**src/rtl/fp16_pkg.sv**
```systemverilog
// fp16_pkg
// Shared format constants for the binary16 -> int16 conversion path and
// the converter's state encoding.
//   FP16_*     : binary16 field widths, bias and all-ones exponent
//   INT16_*    : saturation limits of the signed 16-bit result
//   EXP_*      : biased-exponent class boundaries used at accept time
//   state_t    : converter FSM states
package fp16_pkg;

  localparam int FP16_EXP_W   = 5;
  localparam int FP16_MAN_W   = 10;
  localparam int FP16_BIAS    = 15;
  localparam int FP16_EXP_MAX = 31;

  localparam logic [15:0] INT16_MAX = 16'h7FFF;
  localparam logic [15:0] INT16_MIN = 16'h8000;

  // Biased exponent that marks Inf/NaN.
  localparam logic [4:0] EXP_ALL_ONES = 5'(FP16_EXP_MAX);
  // Unbiased exponent >= 15 no longer fits a signed 16-bit integer.
  localparam logic [4:0] EXP_SAT      = 5'(FP16_BIAS + 15);
  // Unbiased exponent <= -2 means |x| < 0.5, which always rounds to 0.
  localparam logic [4:0] EXP_TINY     = 5'(FP16_BIAS - 2);
  // Unbiased exponent equal to the mantissa width: the hidden-bit
  // significand already sits at the integer binary point.
  localparam logic [4:0] EXP_ALIGN    = 5'(FP16_BIAS + FP16_MAN_W);

  typedef enum logic [1:0] {
    IDLE  = 2'd0,
    SHIFT = 2'd1,
    ROUND = 2'd2,
    OUT   = 2'd3
  } state_t;

endpackage

```
**src/rtl/complimenter_2.sv**
```systemverilog
// complimenter_2
// Conditional two's-complement negation.
//   i_en   : 1 = output -i_data, 0 = pass i_data through
//   i_data : operand
//   o_data : result (same width, wraps modulo 2^WIDTH)
module complimenter_2 #(
  parameter int WIDTH = 16
) (
  input  logic             i_en,
  input  logic [WIDTH-1:0] i_data,
  output logic [WIDTH-1:0] o_data
);

  localparam logic [WIDTH-1:0] ONE = {{(WIDTH-1){1'b0}}, 1'b1};

  assign o_data = i_en ? (~i_data + ONE) : i_data;

endmodule

```
**src/rtl/fp16_to_int_converter.sv**
```systemverilog
// fp16_to_int_converter
// Converts an IEEE-754 binary16 operand to a signed 16-bit integer with
// round-to-nearest-even. Alignment uses a 1-bit-per-cycle shifter; specials,
// out-of-range and tiny values are resolved at accept time.
//   clk, rst             : clock, synchronous active-high reset
//   in_valid / in_ready  : operand handshake (ready only in IDLE)
//   x                    : fp16 operand {sign, exp[4:0], man[9:0]}
//   out_valid / out_ready: result handshake (result held until taken)
//   r                    : signed integer result
//   negative, cout,
//   overflow, zero       : ALU-style flags registered with r
module fp16_to_int_converter
  import fp16_pkg::*;
(
  input  logic        clk,
  input  logic        rst,
  input  logic        in_valid,
  output logic        in_ready,
  input  logic [15:0] x,
  output logic        out_valid,
  input  logic        out_ready,
  output logic [15:0] r,
  output logic        negative,
  output logic        cout,
  output logic        overflow,
  output logic        zero
);

  state_t r_state;
  state_t w_state_next;

  // Operand fields
  logic                  w_sign;
  logic [FP16_EXP_W-1:0] w_exp;
  logic [FP16_MAN_W-1:0] w_man;

  assign w_sign = x[FP16_MAN_W + FP16_EXP_W];
  assign w_exp  = x[FP16_MAN_W +: FP16_EXP_W];
  assign w_man  = x[FP16_MAN_W-1:0];

  logic w_accept;
  logic w_out_fire;

  assign w_accept   = in_valid & in_ready;
  assign w_out_fire = out_valid & out_ready;

  // Accept-time classification: anything that does not need the shifter
  // gets its final result here and goes straight to OUT.
  logic        w_is_direct;
  logic [15:0] w_direct_r;
  logic        w_direct_ovf;

  always_comb begin
    w_is_direct  = 1'b0;
    w_direct_r   = '0;
    w_direct_ovf = 1'b0;
    if (w_exp == EXP_ALL_ONES) begin
      // Only +Inf saturates high; -Inf and every NaN map to the minimum.
      w_is_direct  = 1'b1;
      w_direct_ovf = 1'b1;
      w_direct_r   = (w_sign || (w_man != '0)) ? INT16_MIN : INT16_MAX;
    end else if (w_exp >= EXP_SAT) begin
      w_is_direct = 1'b1;
      if (w_sign && (w_exp == EXP_SAT) && (w_man == '0)) begin
        // -2^15 is representable exactly.
        w_direct_r   = INT16_MIN;
        w_direct_ovf = 1'b0;
      end else begin
        w_direct_r   = w_sign ? INT16_MIN : INT16_MAX;
        w_direct_ovf = 1'b1;
      end
    end else if (w_exp <= EXP_TINY) begin
      w_is_direct  = 1'b1;
      w_direct_r   = '0;
      w_direct_ovf = 1'b0;
    end
  end

  // Shift direction and distance relative to the integer binary point.
  logic       w_left;
  logic [3:0] w_cnt;

  assign w_left = (w_exp >= EXP_ALIGN);
  assign w_cnt  = w_left ? 4'(w_exp - EXP_ALIGN) : 4'(EXP_ALIGN - w_exp);

  // Datapath registers
  logic        r_sign;
  logic [15:0] r_acc;
  logic        r_guard;
  logic        r_sticky;
  logic        r_left;
  logic [3:0]  r_cnt;
  logic [15:0] r_r;
  logic        r_overflow;
  logic        r_negative;
  logic        r_zero;

  // Round to nearest, ties to even. Largest magnitude reaching here is
  // 0x7FF0, so the increment never carries out of 16 bits.
  logic        w_inc;
  logic [15:0] w_mag;
  logic [15:0] w_signed;

  assign w_inc = r_guard & (r_sticky | r_acc[0]);
  assign w_mag = r_acc + {15'd0, w_inc};

  complimenter_2 #(
    .WIDTH(16)
  ) u_neg (
    .i_en  (r_sign),
    .i_data(w_mag),
    .o_data(w_signed)
  );

  // State register
  always_ff @(posedge clk) begin
    if (rst) begin
      r_state <= IDLE;
    end else begin
      r_state <= w_state_next;
    end
  end

  // Next-state logic
  always_comb begin
    w_state_next = r_state;
    case (r_state)
      IDLE: begin
        if (w_accept) begin
          if (w_is_direct) begin
            w_state_next = OUT;
          end else if (w_cnt == 4'd0) begin
            w_state_next = ROUND;
          end else begin
            w_state_next = SHIFT;
          end
        end
      end
      SHIFT: begin
        if (r_cnt == 4'd1) begin
          w_state_next = ROUND;
        end
      end
      ROUND: begin
        w_state_next = OUT;
      end
      OUT: begin
        if (w_out_fire) begin
          w_state_next = IDLE;
        end
      end
      default: begin
        w_state_next = IDLE;
      end
    endcase
  end

  // Handshake outputs
  always_comb begin
    in_ready  = 1'b0;
    out_valid = 1'b0;
    case (r_state)
      IDLE:    in_ready  = 1'b1;
      OUT:     out_valid = 1'b1;
      default: begin
        in_ready  = 1'b0;
        out_valid = 1'b0;
      end
    endcase
  end

  // Datapath
  always_ff @(posedge clk) begin
    if (rst) begin
      r_sign     <= 1'b0;
      r_acc      <= '0;
      r_guard    <= 1'b0;
      r_sticky   <= 1'b0;
      r_left     <= 1'b0;
      r_cnt      <= '0;
      r_r        <= '0;
      r_overflow <= 1'b0;
      r_negative <= 1'b0;
      r_zero     <= 1'b0;
    end else begin
      case (r_state)
        IDLE: begin
          if (w_accept) begin
            r_sign   <= w_sign;
            r_acc    <= {5'b0, 1'b1, w_man};
            r_guard  <= 1'b0;
            r_sticky <= 1'b0;
            r_left   <= w_left;
            r_cnt    <= w_cnt;
            if (w_is_direct) begin
              r_r        <= w_direct_r;
              r_overflow <= w_direct_ovf;
              r_negative <= w_direct_r[15];
              r_zero     <= (w_direct_r == '0);
            end
          end
        end
        SHIFT: begin
          if (r_left) begin
            r_acc <= {r_acc[14:0], 1'b0};
          end else begin
            // Bits shifted out feed the guard; anything below the guard
            // collapses into sticky.
            r_sticky <= r_sticky | r_guard;
            r_guard  <= r_acc[0];
            r_acc    <= {1'b0, r_acc[15:1]};
          end
          r_cnt <= r_cnt - 4'd1;
        end
        ROUND: begin
          r_r        <= w_signed;
          r_overflow <= 1'b0;
          r_negative <= w_signed[15];
          r_zero     <= (w_signed == '0);
        end
        default: begin
          // OUT holds the result stable.
        end
      endcase
    end
  end

  assign r        = r_r;
  assign negative = r_negative;
  assign overflow = r_overflow;
  assign zero     = r_zero;
  assign cout     = 1'b0;

endmodule

```
**config.mk**
```make
export PLATFORM = asap7
export DESIGN_NAME = fp16_to_int_converter
export DESIGN_NICKNAME = d
export VERILOG_FILES = /design/src/rtl/fp16_pkg.sv /design/src/rtl/complimenter_2.sv /design/src/rtl/fp16_to_int_converter.sv
export SDC_FILE = /design/constraint.sdc
export NUM_CORES = 1
export LEC_CHECK = 0
export BUFFER_PORTS_ARGS = -buffer_cell BUFx2_ASAP7_75t_R
export CAP_MARGIN = 20
export CORE_MARGIN = 2
export CORE_UTILIZATION = 35
export CORNER = TC
export CTS_BUF_LIST = BUFx4_ASAP7_75t_R
export DETAILED_ROUTE_END_ITERATION = 10
export PLACE_DENSITY = 0.52
export SLEW_MARGIN = 40
export SYNTH_ARGS = -nofsm -noshare
export SYNTH_HDL_FRONTEND = slang
export SYNTH_SLANG_ARGS = --single-unit
```
**constraint.sdc**
```tcl
# times in ps, capacitances in fF
create_clock -name clk -period 348 [get_ports clk]
set_clock_uncertainty 5 [all_clocks]
set_input_delay 17.4 -clock clk [delete_from_list [all_inputs] [get_ports clk]]
set_output_delay 17.4 -clock clk [all_outputs]
set_load 10 [all_outputs]
```
Yosys cells after proc, flatten, opt, wreduce, memory -nomap -nowiden
Cells that the tools add are included.
{"block": "word_totals", "reg_bits": 45}
{"block": "classes", "n_addsub": 5, "order_cmp": 3, "n_eq_ne": 11, "n_mux": 43, "bitwise_logic": 6, "reduce_logical": 16}
{"operator": "$mux W16", "n": 10}
{"operator": "$pmux W16 S2", "n": 2}
{"operator": "$logic_not A16 Y1", "n": 2}
{"operator": "$mux W1", "n": 17}
{"operator": "$add A16 B1 Y16", "n": 1}
{"operator": "$add A16 B1 Y16 const B", "n": 1}
{"operator": "$not A16 Y16", "n": 1}
{"operator": "$eq A5 B5 Y1 const B", "n": 2}
{"operator": "$ge A5 B5 Y1 const B", "n": 2}
{"operator": "$logic_not A10 Y1", "n": 1}
{"operator": "$mux W2", "n": 5}
{"operator": "$ne A2 B2 Y1 const B", "n": 5}
{"operator": "$pmux W1 S2", "n": 5}
{"operator": "$reduce_bool A10 Y1", "n": 1}
{"operator": "$reduce_and A3 Y1", "n": 3}
{"operator": "$mux W4", "n": 2}
{"operator": "$pmux W2 S4", "n": 1}
{"operator": "$pmux W4 S2", "n": 1}
{"operator": "$le A5 B4 Y1 const B", "n": 1}
{"operator": "$eq A2 B2 Y1 const B", "n": 2}
{"operator": "$eq A4 B1 Y1 const B", "n": 1}
{"operator": "$logic_not A4 Y1", "n": 1}
{"operator": "$reduce_and A2 Y1", "n": 2}
{"operator": "$reduce_bool A2 Y1", "n": 2}
{"operator": "other kinds (9)", "n": 13}

Depth between registers and ports, before layout
Gate-level depths: netlist of run 1.
{"block": "depth", "ltp_word": 10, "depth_mapped": 10}

Modules after synthesis
Synthesis of run 1 repeated with hierarchy kept, for this count alone.
{"block": "unflattened", "cells_unflattened": 367, "hier_area_um2": 46.058}
{"mod": "fp16_to_int_converter", "n_inst": 1, "cells_per_inst": 323, "area_per_inst_um2": 40.766, "seq_area_each_um2": 12.830}
{"mod": "complimenter_2", "n_inst": 1, "cells_per_inst": 44, "area_per_inst_um2": 5.293, "seq_area_each_um2": 0.000}

Least setup slack after synthesis of run 1
OpenSTA, ideal clock, no wires.
{"block": "synth_path", "path_kind": "register -> register", "start": "reg r_acc[3]", "end": "reg r_zero, in the netlist zero", "setup_time_ps": 19.8, "t_arrival_ps": 355.2, "slack_ps": -32.0, "path_stages_with_launch": 10, "path_buffers": 2, "path_cell_list": "DFFHQNx1 -> BUFx6f -> OR5x1 -> BUFx6f -> OR3x2 -> OR4x1 -> AOI211x1 -> OA211x2 -> OA211x2 -> AO31x2"}
{"block": "synth_via", "elab_chain_cells": 6}
{"element": "start: declaration", "line_no": "fp16_to_int_converter.sv:88", "rtl": "logic [15:0] r_acc;"}
{"element": "start signal: assignment", "line_no": "fp16_to_int_converter.sv:190", "rtl": "r_acc <= {5'b0, 1'b1, w_man};"}
{"element": "start signal: assignment", "line_no": "fp16_to_int_converter.sv:205", "rtl": "r_acc <= {r_acc[14:0], 1'b0};"}
{"element": "start signal: assignment", "line_no": "fp16_to_int_converter.sv:211", "rtl": "r_acc <= {1'b0, r_acc[15:1]};"}
{"element": "$add A16 B1 Y16 *", "line_no": "fp16_to_int_converter.sv:105", "rtl": "assign w_mag = r_acc + {15'd0, w_inc};"}
{"element": "$not A16 Y16", "line_no": "complimenter_2.sv:16", "rtl": "assign o_data = i_en ? (~i_data + ONE) : i_data;"}
{"element": "$add A16 B1 Y16", "line_no": "complimenter_2.sv:16"}
{"element": "$mux W16 *", "line_no": "complimenter_2.sv:16"}
{"element": "$logic_not A16 Y1 *", "line_no": "fp16_to_int_converter.sv:219", "rtl": "r_zero <= (w_signed == '0);"}
{"element": "$pmux W1 S2 *", "line_no": "fp16_to_int_converter.sv:186", "rtl": "case (r_state)"}
{"element": "end signal: assignment", "line_no": "fp16_to_int_converter.sv:199", "rtl": "r_zero <= (w_direct_r == '0);"}
{"element": "end signal: assignment", "line_no": "fp16_to_int_converter.sv:219"}
{"element": "end: declaration", "line_no": "fp16_to_int_converter.sv:96", "rtl": "logic r_zero;"}
Every way passes the cells marked *; elsewhere a longest branch is shown, timed or not.
A chain may end at the register's enable or synchronous reset.

Worst setup path in the final report of run 1
{"block": "layout_path", "start": "reg r_acc[2]", "end": "reg r_zero, in the netlist zero"}
The elaborated chain is that of the path after synthesis.

==> impl_metrics.ini, run 1 <==
[flow_run]
maxCapViolCount = 0

[pwr]
leakagePower_nw = 57.1
vdd_drop_max_v = 0.00213
p_switching_mw = 0.240
pwr-share-clk = 0.131
power.total_mw = 0.597
pwr-share-seq = 0.326
swShare = 0.401
power_density_nw_per_um2 = 9730
comb_power_share = 0.543
intPower_mw = 0.358

[setup_path]
setup.worst_path.end_class = flop
r2r_cells = 8
path_max_fanout = 6
arrival_ps = 403
criticalPathCategory = reg -> reg
setup.worst_path.start_class = flop
worstPathRequired_ps = 390

[timing]
maxSlewViolCount = 0
timing.hold.ws_ps = 2.26
hold_violations = 0
max_freq_mhz = 2770
period_share = 1.04
fin_crit_ps = 361
setup_viol = 3
tightest_slew_ps = 96.5
slew_headroom = 0.698
finalWorstSetupSlack_ps = -12.7
rsz0062_at_grt = true

[clock_network]
cts_inserted_buffers = 5
clk_pin_slew_ps = 26
clk_latency_ps = 59
cts_tree = done
cts_num_sinks = 44
htreeDepth = 2
cts_max_path_buffers = 2
clock-root-buffer = BUFx4

[global_route]
grt_max_degree = 25
grt_overflow_total = 0
grt_use_total = 0.0543
grt_pass1_wl_mm = 1.89
grt_pass1_vias = 3780

[logic_synthesis]
ys_types = 42
yosysSeqAreaShare = 0.243
syn_avg_cell_area_um2 = 0.121
synthCells = 435
ys_ff_latch = 44
netlist_area_um2 = 52.8
netlist_top_cells_area = DFFHQNx1, AO21x1, XNOR2x2
yosysWarnings = 1
synth_top_area_cell = DFFHQNx1
synth_nets = 455
yosysTopAreaCellShare = 0.243

[floorplan]
start_util = 0.364
fp-row-count = 44
die_area_um2 = 265
fp.dieW_um = 16.3
ios = 42
core-area_um2 = 145
die_h_um = 16.3

[placed_design]
place_hpwl_um = 920
place_area_um2 = 59.2
gp_congestion = 0.554
port_buffers = 40

[route]
dr.pass1.iters = 4
drtIter0Drc = 113
via_count = 4019
drc = 0
postRouteAntennaNets = 0
wl_per_cell_um = 1.97
wl_mm = 1.17
viasPerCell = 6.75

[run_status]
run_status = finished, violations left
violations = negative setup slack

[final_layout]
ff_latch_area_um2 = 12.8
drive_gt1_frac = 0.465
fillCellCount = 725
final_nets = 526
design_area_um2 = 61.4
antenna_cells = 0
multi_input_area_um2 = 34.8
area_delta_synth_final_pct = 16.3

[worst_hold_path]
hold_class = in -> reg
min_path_cells = 3
==> cells by family after synthesis <==
logic type / synth area share
DFF: 0.243
other: 0.000828
buffers and inverters: 0.0972
and+or+nand+nor: 0.238
AOI/OAI and AO/OA: 0.351
xor gates and xnor gates: 0.0701
==> worst paths after layout <==
check | start | end | slack [ps]
min | x[1] | r_acc[1]$_SDFFE_PP0P_ | 2
max reg2reg | r_acc[2]$_SDFFE_PP0P_ | zero$_SDFFE_PP0P_ | -13
min reg2reg | r[1]$_SDFFE_PP0P_ | r[1]$_SDFFE_PP0P_ | 63
max | r_acc[2]$_SDFFE_PP0P_ | zero$_SDFFE_PP0P_ | -13
==> state kept, by name, summed over array words and instances (netlist names) <==
signal    cells
r_left        1
r_guard       1
r_acc        16
r_cnt         4
r_state       2
overflow      1
zero          1
r            16
r_sign        1
r_sticky      1
==> synth_stat cells <==
| cell type | n |
|---|---|
| AND2x2 | 16 |
| AND3x1 | 12 |
| AND4x1 | 9 |
| AND5x1 | 2 |
| AO211x2 | 1 |
| AO21x1 | 42 |
| AO221x1 | 4 |
| AO22x1 | 1 |
| AO31x2 | 4 |
| AO32x1 | 1 |
| AO33x2 | 1 |
| AOI211x1 | 5 |
| AOI21x1 | 22 |
| AOI221x1 | 1 |
| BUFx2 | 32 |
| BUFx3 | 7 |
| BUFx6f | 3 |
| DFFHQNx1 | 44 |
| INVx1 | 40 |
| NAND2x1 | 23 |
| NOR2x1 | 14 |
| NOR3x1 | 3 |
| NOR3x2 | 1 |
| OA211x2 | 21 |
| OA21x2 | 17 |
| OA222x2 | 3 |
| OA22x2 | 2 |
| OA31x2 | 6 |
| OA33x2 | 1 |
| OAI21x1 | 10 |
| OAI22x1 | 10 |
| OR2x2 | 20 |
| OR3x1 | 16 |
| OR3x2 | 3 |
| OR4x1 | 10 |
| OR4x2 | 1 |
| OR5x1 | 2 |
| OR5x2 | 1 |
| TIELOx1 | 1 |
| XNOR2x1 | 1 |
| XNOR2x2 | 17 |
| XOR2x2 | 5 |
==> through the flow <==
stage / setup slack, ps / setup TNS, ps / cells / utilization
2_1_floorplan: -28.2 / -69.0 / 435 / -
3_3_place_gp: -15.7 / -37.7 / 568 / 0.408
3_5_place_dp: -20.2 / -53.9 / 568 / 0.408
4_1_cts: -13.7 / -30.3 / 590 / 0.421
5_1_grt: -19.6 / -60.5 / 595 / 0.424
6_report: -12.7 / -21.4 / 595 / 0.424
==> worst max-delay path, cell delays in order, from the launching register on <==
cell	delay (ps)
DFFHQNx1	56
OR5x2	72
BUFx3	27
OA31x2	26
OR3x2	42
OA211x2	40
XNOR2x2	30
OA211x2	28
AO31x2	21
==> power by group through the flow <==
stage | sequential [mW] | clock, mW | combinational [mW]
6_report | 0.195 | 0.0784 | 0.325
5_1_grt | 0.196 | 0.0845 | 0.340
2_1_floorplan | 0.201 | 0 | 0.269
3_5_place_dp | 0.201 | 0 | 0.320
3_3_place_gp | 0.201 | 0 | 0.319
4_1_cts | 0.195 | 0.0803 | 0.326
==> layout by cell type (no fill, tap or decap), drive strengths merged, types with 11 or more instances in the layout <==
cell type | synthesis | routed
AND3 | 12 | 12
NOR2 | 14 | 14
OR3 | 19 | 19
NAND2 | 23 | 23
OA211 | 21 | 21
AO21 | 42 | 42
DFFHQN | 44 | 44
XNOR2 | 18 | 18
OA21 | 17 | 17
BUF | 42 | 111
AND2 | 16 | 16
OR2 | 20 | 20
OR4 | 11 | 11
INV | 40 | 43
AOI21 | 22 | 22
==> metal layers <==
metal	wire length [um]	global-route usage	part of all wire
M2	532	0.130	0.45
M3	548	0.104	0.47
M4	69	0.0148	0.059
M5	20	0.0127	0.017
M6	0	0	0
M7	0	0	0
==> what timing repair did <==
action / 4_1_cts / 5_1_grt
hold buffers: 11 / 1
endpoints found under the setup margin: 5 / 6
pin swaps: 12 / 10
resized for setup: 1 / 1
setup buffers: 3 / 4
cloned: 0 / 0
hold endpoints to repair: 10 / 1
==> cell type report <==
| cell class | count | share of cell area |
|---|---|---|
| Tap cell | 88 | 0.0418 |
| Sequential cell | 44 | 0.209 |
| Inverter | 40 | 0.0285 |
| Clock inverter | 3 | 0.00285 |
| Timing Repair Buffer | 106 | 0.142 |
| Tie cell | 1 | 0.000712 |
| Clock buffer | 5 | 0.00831 |
| Multi-Input combinational cell | 308 | 0.567 |
Power figures use the tool's default switching activity.
==> run 2, diff against run 1 <==
--- a/config.mk
+++ b/config.mk
@@ -13,7 +13,9 @@
 export CTS_BUF_LIST = BUFx4_ASAP7_75t_R
 export DETAILED_ROUTE_END_ITERATION = 10
 export PLACE_DENSITY = 0.52
+export RECOVER_POWER = 25
 export SLEW_MARGIN = 40
 export SYNTH_ARGS = -nofsm -noshare
 export SYNTH_HDL_FRONTEND = slang
 export SYNTH_SLANG_ARGS = --single-unit
+export TNS_END_PERCENT = 20
==> constraint.sdc (replaced) <==
# times in ps, capacitances in fF
create_clock -name clk -period 348 [get_ports clk]
set_clock_uncertainty 5 [all_clocks]
set_input_delay 17.4 -clock clk [delete_from_list [all_inputs] [get_ports clk]]
set_output_delay 17.4 -clock clk [all_outputs]
set_load 1 [all_outputs]
==> run 2 against run 1 <==
  * Global-route usage hardly changed
  * Setup slack better by 0.44 ps
  * Largest cell class unchanged
  * Highest routed layer unchanged
  * The run still ends with negative setup slack unresolved
  * Combinational power is 6.2% lower
  * Sequential power about the same
==> impl_metrics.ini, run 2 (synthesis results as in run 1) <==
[final_layout]
fillCellCount = 763
final_nets = 534
instances_no_fill = 603
layout_commonest_cell = BUFx3
final_cell_mix = BUFx3, BUFx2, DFFHQNx1
design_area_um2 = 62.1
drive_gt1_frac = 0.474
antenna_cells = 0
final_util = 0.428
area_delta_synth_final_pct = 17.6

[floorplan]
start_util = 0.364
core-area_um2 = 145
die_area_um2 = 265
fp-row-count = 44
die_h_um = 16.3
ios = 42
fp.dieW_um = 16.3

[global_route]
grt_overflow_total = 0
grt_pass1_wl_mm = 1.88
grt_max_degree = 25
grt_use_total = 0.0542
grt_pass1_vias = 3794

[route]
postRouteAntennaNets = 0
viasPerCell = 6.74
dr.pass1.iters = 4
wl_mm = 1.17
drtIter0Drc = 144
wl_per_cell_um = 1.94
via_count = 4065
drc = 0

[setup_path]
path_max_fanout = 5
worstPathRequired_ps = 390
arrival_ps = 402
setup.worst_path.start_class = flop
setup.worst_path.end_class = flop
criticalPathCategory = reg -> reg

[pwr]
vdd_drop_max_v = 0.00224
comb_power_share = 0.524
swShare = 0.376
p_switching_mw = 0.219
leakagePower_nw = 58.1
pwr-share-seq = 0.337
intPower_mw = 0.363
power.total_mw = 0.582
pwr-share-clk = 0.138
power_density_nw_per_um2 = 9370

[clock_network]
clk_pin_slew_ps = 27
cts_inserted_buffers = 5
cts_max_path_buffers = 2
htreeDepth = 2
clock-root-buffer = BUFx4
clk_latency_ps = 60
cts_tree = done
cts_num_sinks = 44

[timing]
setup_viol = 3
tightest_slew_ps = 96.8
timing.hold.ws_ps = 5.45
maxSlewViolCount = 0
slew_headroom = 0.697
period_share = 1.04
max_freq_mhz = 2780
fin_crit_ps = 360
finalWorstSetupSlack_ps = -12.3
hold_violations = 0
tns_ps = -31.2
rsz0062_at_grt = true

[placed_design]
place_area_um2 = 60.2
port_buffers = 40
dp_cells = 580
gp_congestion = 0.563
place_hpwl_um = 938
pre_cts_ws_ps = -16.1

[run_status]
violations = negative setup slack
run_status = finished, violations left

[flow_run]
maxCapViolCount = 0

[worst_hold_path]
hold_class = in -> reg
[run 2: final cells by class]
| type | count | area [um^2] | area share |
|---|---|---|---|
| multi-input cells | 308 | 34.8 | 0.561 |
| flip-flops and latches | 44 | 12.8 | 0.207 |
| repair buffers | 114 | 9.36 | 0.151 |
| well taps | 88 | 2.57 | 0.0413 |
| inverters | 40 | 1.75 | 0.0282 |
| clock buffers | 5 | 0.510 | 0.00822 |
| clock inverters | 3 | 0.190 | 0.00305 |
| tie cells | 1 | 0.0437 | 0.000704 |
[run 2: repair_timing]
item	4_1_cts	5_1_grt
resized for setup	2	1
setup buffers	1	0
endpoints found under the setup margin	4	5
hold endpoints to repair	10	3
hold buffers	11	3
pin swaps	3	5
[run 2: per-layer routing]
layer	wire length, um	up-vias	track usage
M2	521	2184	0.131
M3	544	162	0.102
M6	0	0	0
M5	19	0	0.0121
M4	83	24	0.0181
M7	0	-	0
M1	-	1695	-
[run 2: power by group through the flow]
stage / logic [mW] / clock network, mW / registers (mW)
2_1_floorplan: 0.245 / 0 / 0.201
3_3_place_gp: 0.302 / 0 / 0.203
3_5_place_dp: 0.303 / 0 / 0.203
4_1_cts: 0.306 / 0.0823 / 0.196
5_1_grt: 0.321 / 0.0867 / 0.198
6_report: 0.305 / 0.0805 / 0.196
[run 2: worst paths after layout]
| path | end | cells past startpoint | startpoint | slack [ps] |
|---|---|---|---|---|
| max | zero$_SDFFE_PP0P_ | 7 | r_guard$_SDFFE_PP0P_ | -12 |
| min | r_sign$_SDFFE_PP0P_ | 3 | x[15] | 5 |
| max reg2reg | zero$_SDFFE_PP0P_ | 7 | r_guard$_SDFFE_PP0P_ | -12 |
| min reg2reg | r[5]$_SDFFE_PP0P_ | 2 | r[5]$_SDFFE_PP0P_ | 63 |
[run 2: worst max-delay path, stage by stage (launching register included)]
cell	delay, ps
DFFHQNx1	56
OR5x2	73
OR3x2	44
OR3x2	44
XOR2x2	29
OR5x1	52
NAND2x1	20
AO31x2	23
==> run 3, diff against run 2 <==
--- a/config.mk
+++ b/config.mk
@@ -5,6 +5,7 @@
 export SDC_FILE = /design/constraint.sdc
 export NUM_CORES = 1
 export LEC_CHECK = 0
+export ABC_AREA = 1
 export BUFFER_PORTS_ARGS = -buffer_cell BUFx2_ASAP7_75t_R
 export CAP_MARGIN = 20
 export CORE_MARGIN = 2
==> run 3 against run 2 <==
  * The run still ends with negative setup slack unresolved
  * Sequential share of layout area fell by 2.7 points
  * Sequential power increased by 4%
  * Non-clock buffer count rose by 39
  * Fmax down 1.9%
  * Critical path depth rose by 8
  * Total power is 19% higher
  * Register-to-register slack worse by 7 ps
  * Critical endpoint unchanged
==> impl_metrics.ini, run 3 <==
[run_status]
run_status = finished, violations left
violations = negative setup slack

[final_layout]
instances_no_fill = 731
final_nets = 658
fillCellCount = 874
area_delta_synth_final_pct = 24.9
antenna_cells = 0
final_cell_mix = BUFx3, INVx1, BUFx2
drive_gt1_frac = 0.444
final_util = 0.453
layout_commonest_cell = BUFx3
design_area_um2 = 71.7

[placed_design]
dp_cells = 703
place_hpwl_mm = 1.07
port_buffers = 40
pre_cts_ws_ps = -35.1
place_area_um2 = 69.1
gp_congestion = 0.554

[flow_run]
maxCapViolCount = 0

[logic_synthesis]
synth-main-ff-cell = DFFHQNx1
synth_commonest_cells = INVx1, NAND2x1, DFFHQNx1
yosysSeqAreaShare = 0.223
netlist_top_cells_area = DFFHQNx1, NAND2x1, NOR2x1
yosysTopAreaCellShare = 0.223
yosysWarnings = 1
synth_top_area_cell = DFFHQNx1
yosysMostFrequentCell = INVx1
ys_types = 39
netlist_area_um2 = 57.4
synthCells = 503
ys_ff_latch = 44
syn_avg_cell_area_um2 = 0.114
synth_async_sr_flop_share = 0
synth_nets = 523

[pwr]
vdd_drop_max_v = 0.00262
leakagePower_nw = 68.4
power.total_mw = 0.691
power_density_nw_per_um2 = 9640

[floorplan]
core-area_um2 = 158
fp.dieW_um = 16.8
die_area_um2 = 283
ios = 42
fp-row-count = 46
start_util = 0.363
die_h_um = 16.8

[setup_path]
worstPathRequired_ps = 390
arrival_ps = 409
setup.worst_path.end_class = flop
setup.worst_path.start_class = flop
path_max_fanout = 7
criticalPathCategory = reg -> reg

[clock_network]
htreeDepth = 2
clk_pin_slew_ps = 25
cts_num_sinks = 44
cts_inserted_buffers = 5
cts_max_path_buffers = 2
clock-root-buffer = BUFx4
cts_tree = done
clk_latency_ps = 59

[timing]
max_freq_mhz = 2720
finalWorstSetupSlack_ps = -19.1
period_share = 1.05
rsz0062_at_grt = true
maxSlewViolCount = 0
setup_viol = 9
slew_headroom = 0.492
tightest_slew_ps = 163
hold_violations = 0
fin_crit_ps = 367

[route]
drtIter0Drc = 82
wl_mm = 1.28
wl_m4_um = 84
dr.pass1.iters = 4
drc = 0
postRouteAntennaNets = 0
via_count = 4476
viasPerCell = 6.12
dr_wl_m3_um = 601
wl_per_cell_um = 1.75
wl_m2_um = 572

[global_route]
grt_max_degree = 26
grt_overflow_total = 0
grt_pass1_vias = 4217
grt_use_total = 0.0561
grt_pass1_wl_mm = 2.08

[worst_hold_path]
hold_class = in -> reg
[run 3: cell count changes after synthesis, sizes merged, moves of 13 or more]
cell   change
NOR2      +42
INV       +39
NAND2     +38
OAI21     +20
OR2       -20
BUF       -17
XNOR2     -17
OA21      +13
[run 3: layer usage]
layer	track usage	part of all wire	vias to the layer above
M2	0.135	0.45	2390
M3	0.110	0.47	151
M7	0	0	-
M5	0.0114	0.016	0
M4	0.0139	0.066	23
M1	-	-	1912
M6	0	0	0
[run 3: repair_timing]
action | 4_1_cts | 5_1_grt
pin swaps | 12 | 16
endpoints found under the hold margin | 11 | 1
setup endpoints to repair | 9 | 11
hold buffers | 10 | 1
resized for setup | 5 | 2
setup buffers | 6 | 3
[run 3: cells by family after synthesis]
| logic type | count (synthesis) | synth area share |
|---|---|---|
| simple gates | 191 | 0.350 |
| buf+inv | 104 | 0.102 |
| flops | 44 | 0.223 |
| xor+xnor | 11 | 0.0310 |
| other cells | 1 | 0.000762 |
| compound gates | 152 | 0.293 |
[run 3: power breakdown]
group	switching (mW)	internal (mW)	leakage [nW]
registers	0.0191	0.183	10.1
clock network	0.0488	0.0369	0.887
logic	0.212	0.191	57.5
total	0.280	0.412	68.4
[run 3: worst paths after layout]
path / startpoint / endpoint / slack (ps) / depth (start not counted)
worst max-delay path: r_guard$_SDFFE_PP0P_ / zero$_SDFFE_PP0P_ / -19 / 15
worst min-delay path: x[8] / r_acc[8]$_SDFFE_PP0P_ / 3 / 3
worst max register to register: r_guard$_SDFFE_PP0P_ / zero$_SDFFE_PP0P_ / -19 / 15
worst min register to register: overflow$_SDFFE_PP0P_ / overflow$_SDFFE_PP0P_ / 61 / 2
[run 3: through the flow]
step                setup TNS (ps)  hold slack [ps]
floorplan                    -11.2             23.2
global placement              -136             41.7
CTS                           -134           0.0202
global route                  -265            0.702
detailed placement            -165             42.2
finish                        -100             3.29
[run 3: cell type report]
| type | instances | area [um^2] | area share |
|---|---|---|---|
| clock buffers | 7 | 0.714 | 0.00996 |
| clock inverters | 1 | 0.0583 | 0.000813 |
| inverters | 79 | 3.57 | 0.0498 |
| multi-input cells | 354 | 38.8 | 0.541 |
| flip-flops and latches | 44 | 12.9 | 0.180 |
| well taps | 92 | 2.68 | 0.0374 |
| tie cells | 1 | 0.0437 | 0.000610 |
| repair buffers | 153 | 13.0 | 0.181 |
[run 3: critical path, stage by stage, from the launching register on]
cell      delay, ps
DFFHQNx2         78
NOR2x2           25
NAND2x2          17
NOR2x2           25
BUFx3            25
AOI21x1          15
BUFx3            22
OAI21x1          13
OAI21x1          21
NAND2x1          24
OAI21x1          13
NAND2x1          22
NAND2x1          14
NOR2x1           12
NAND2x1          10
AOI21x1          12
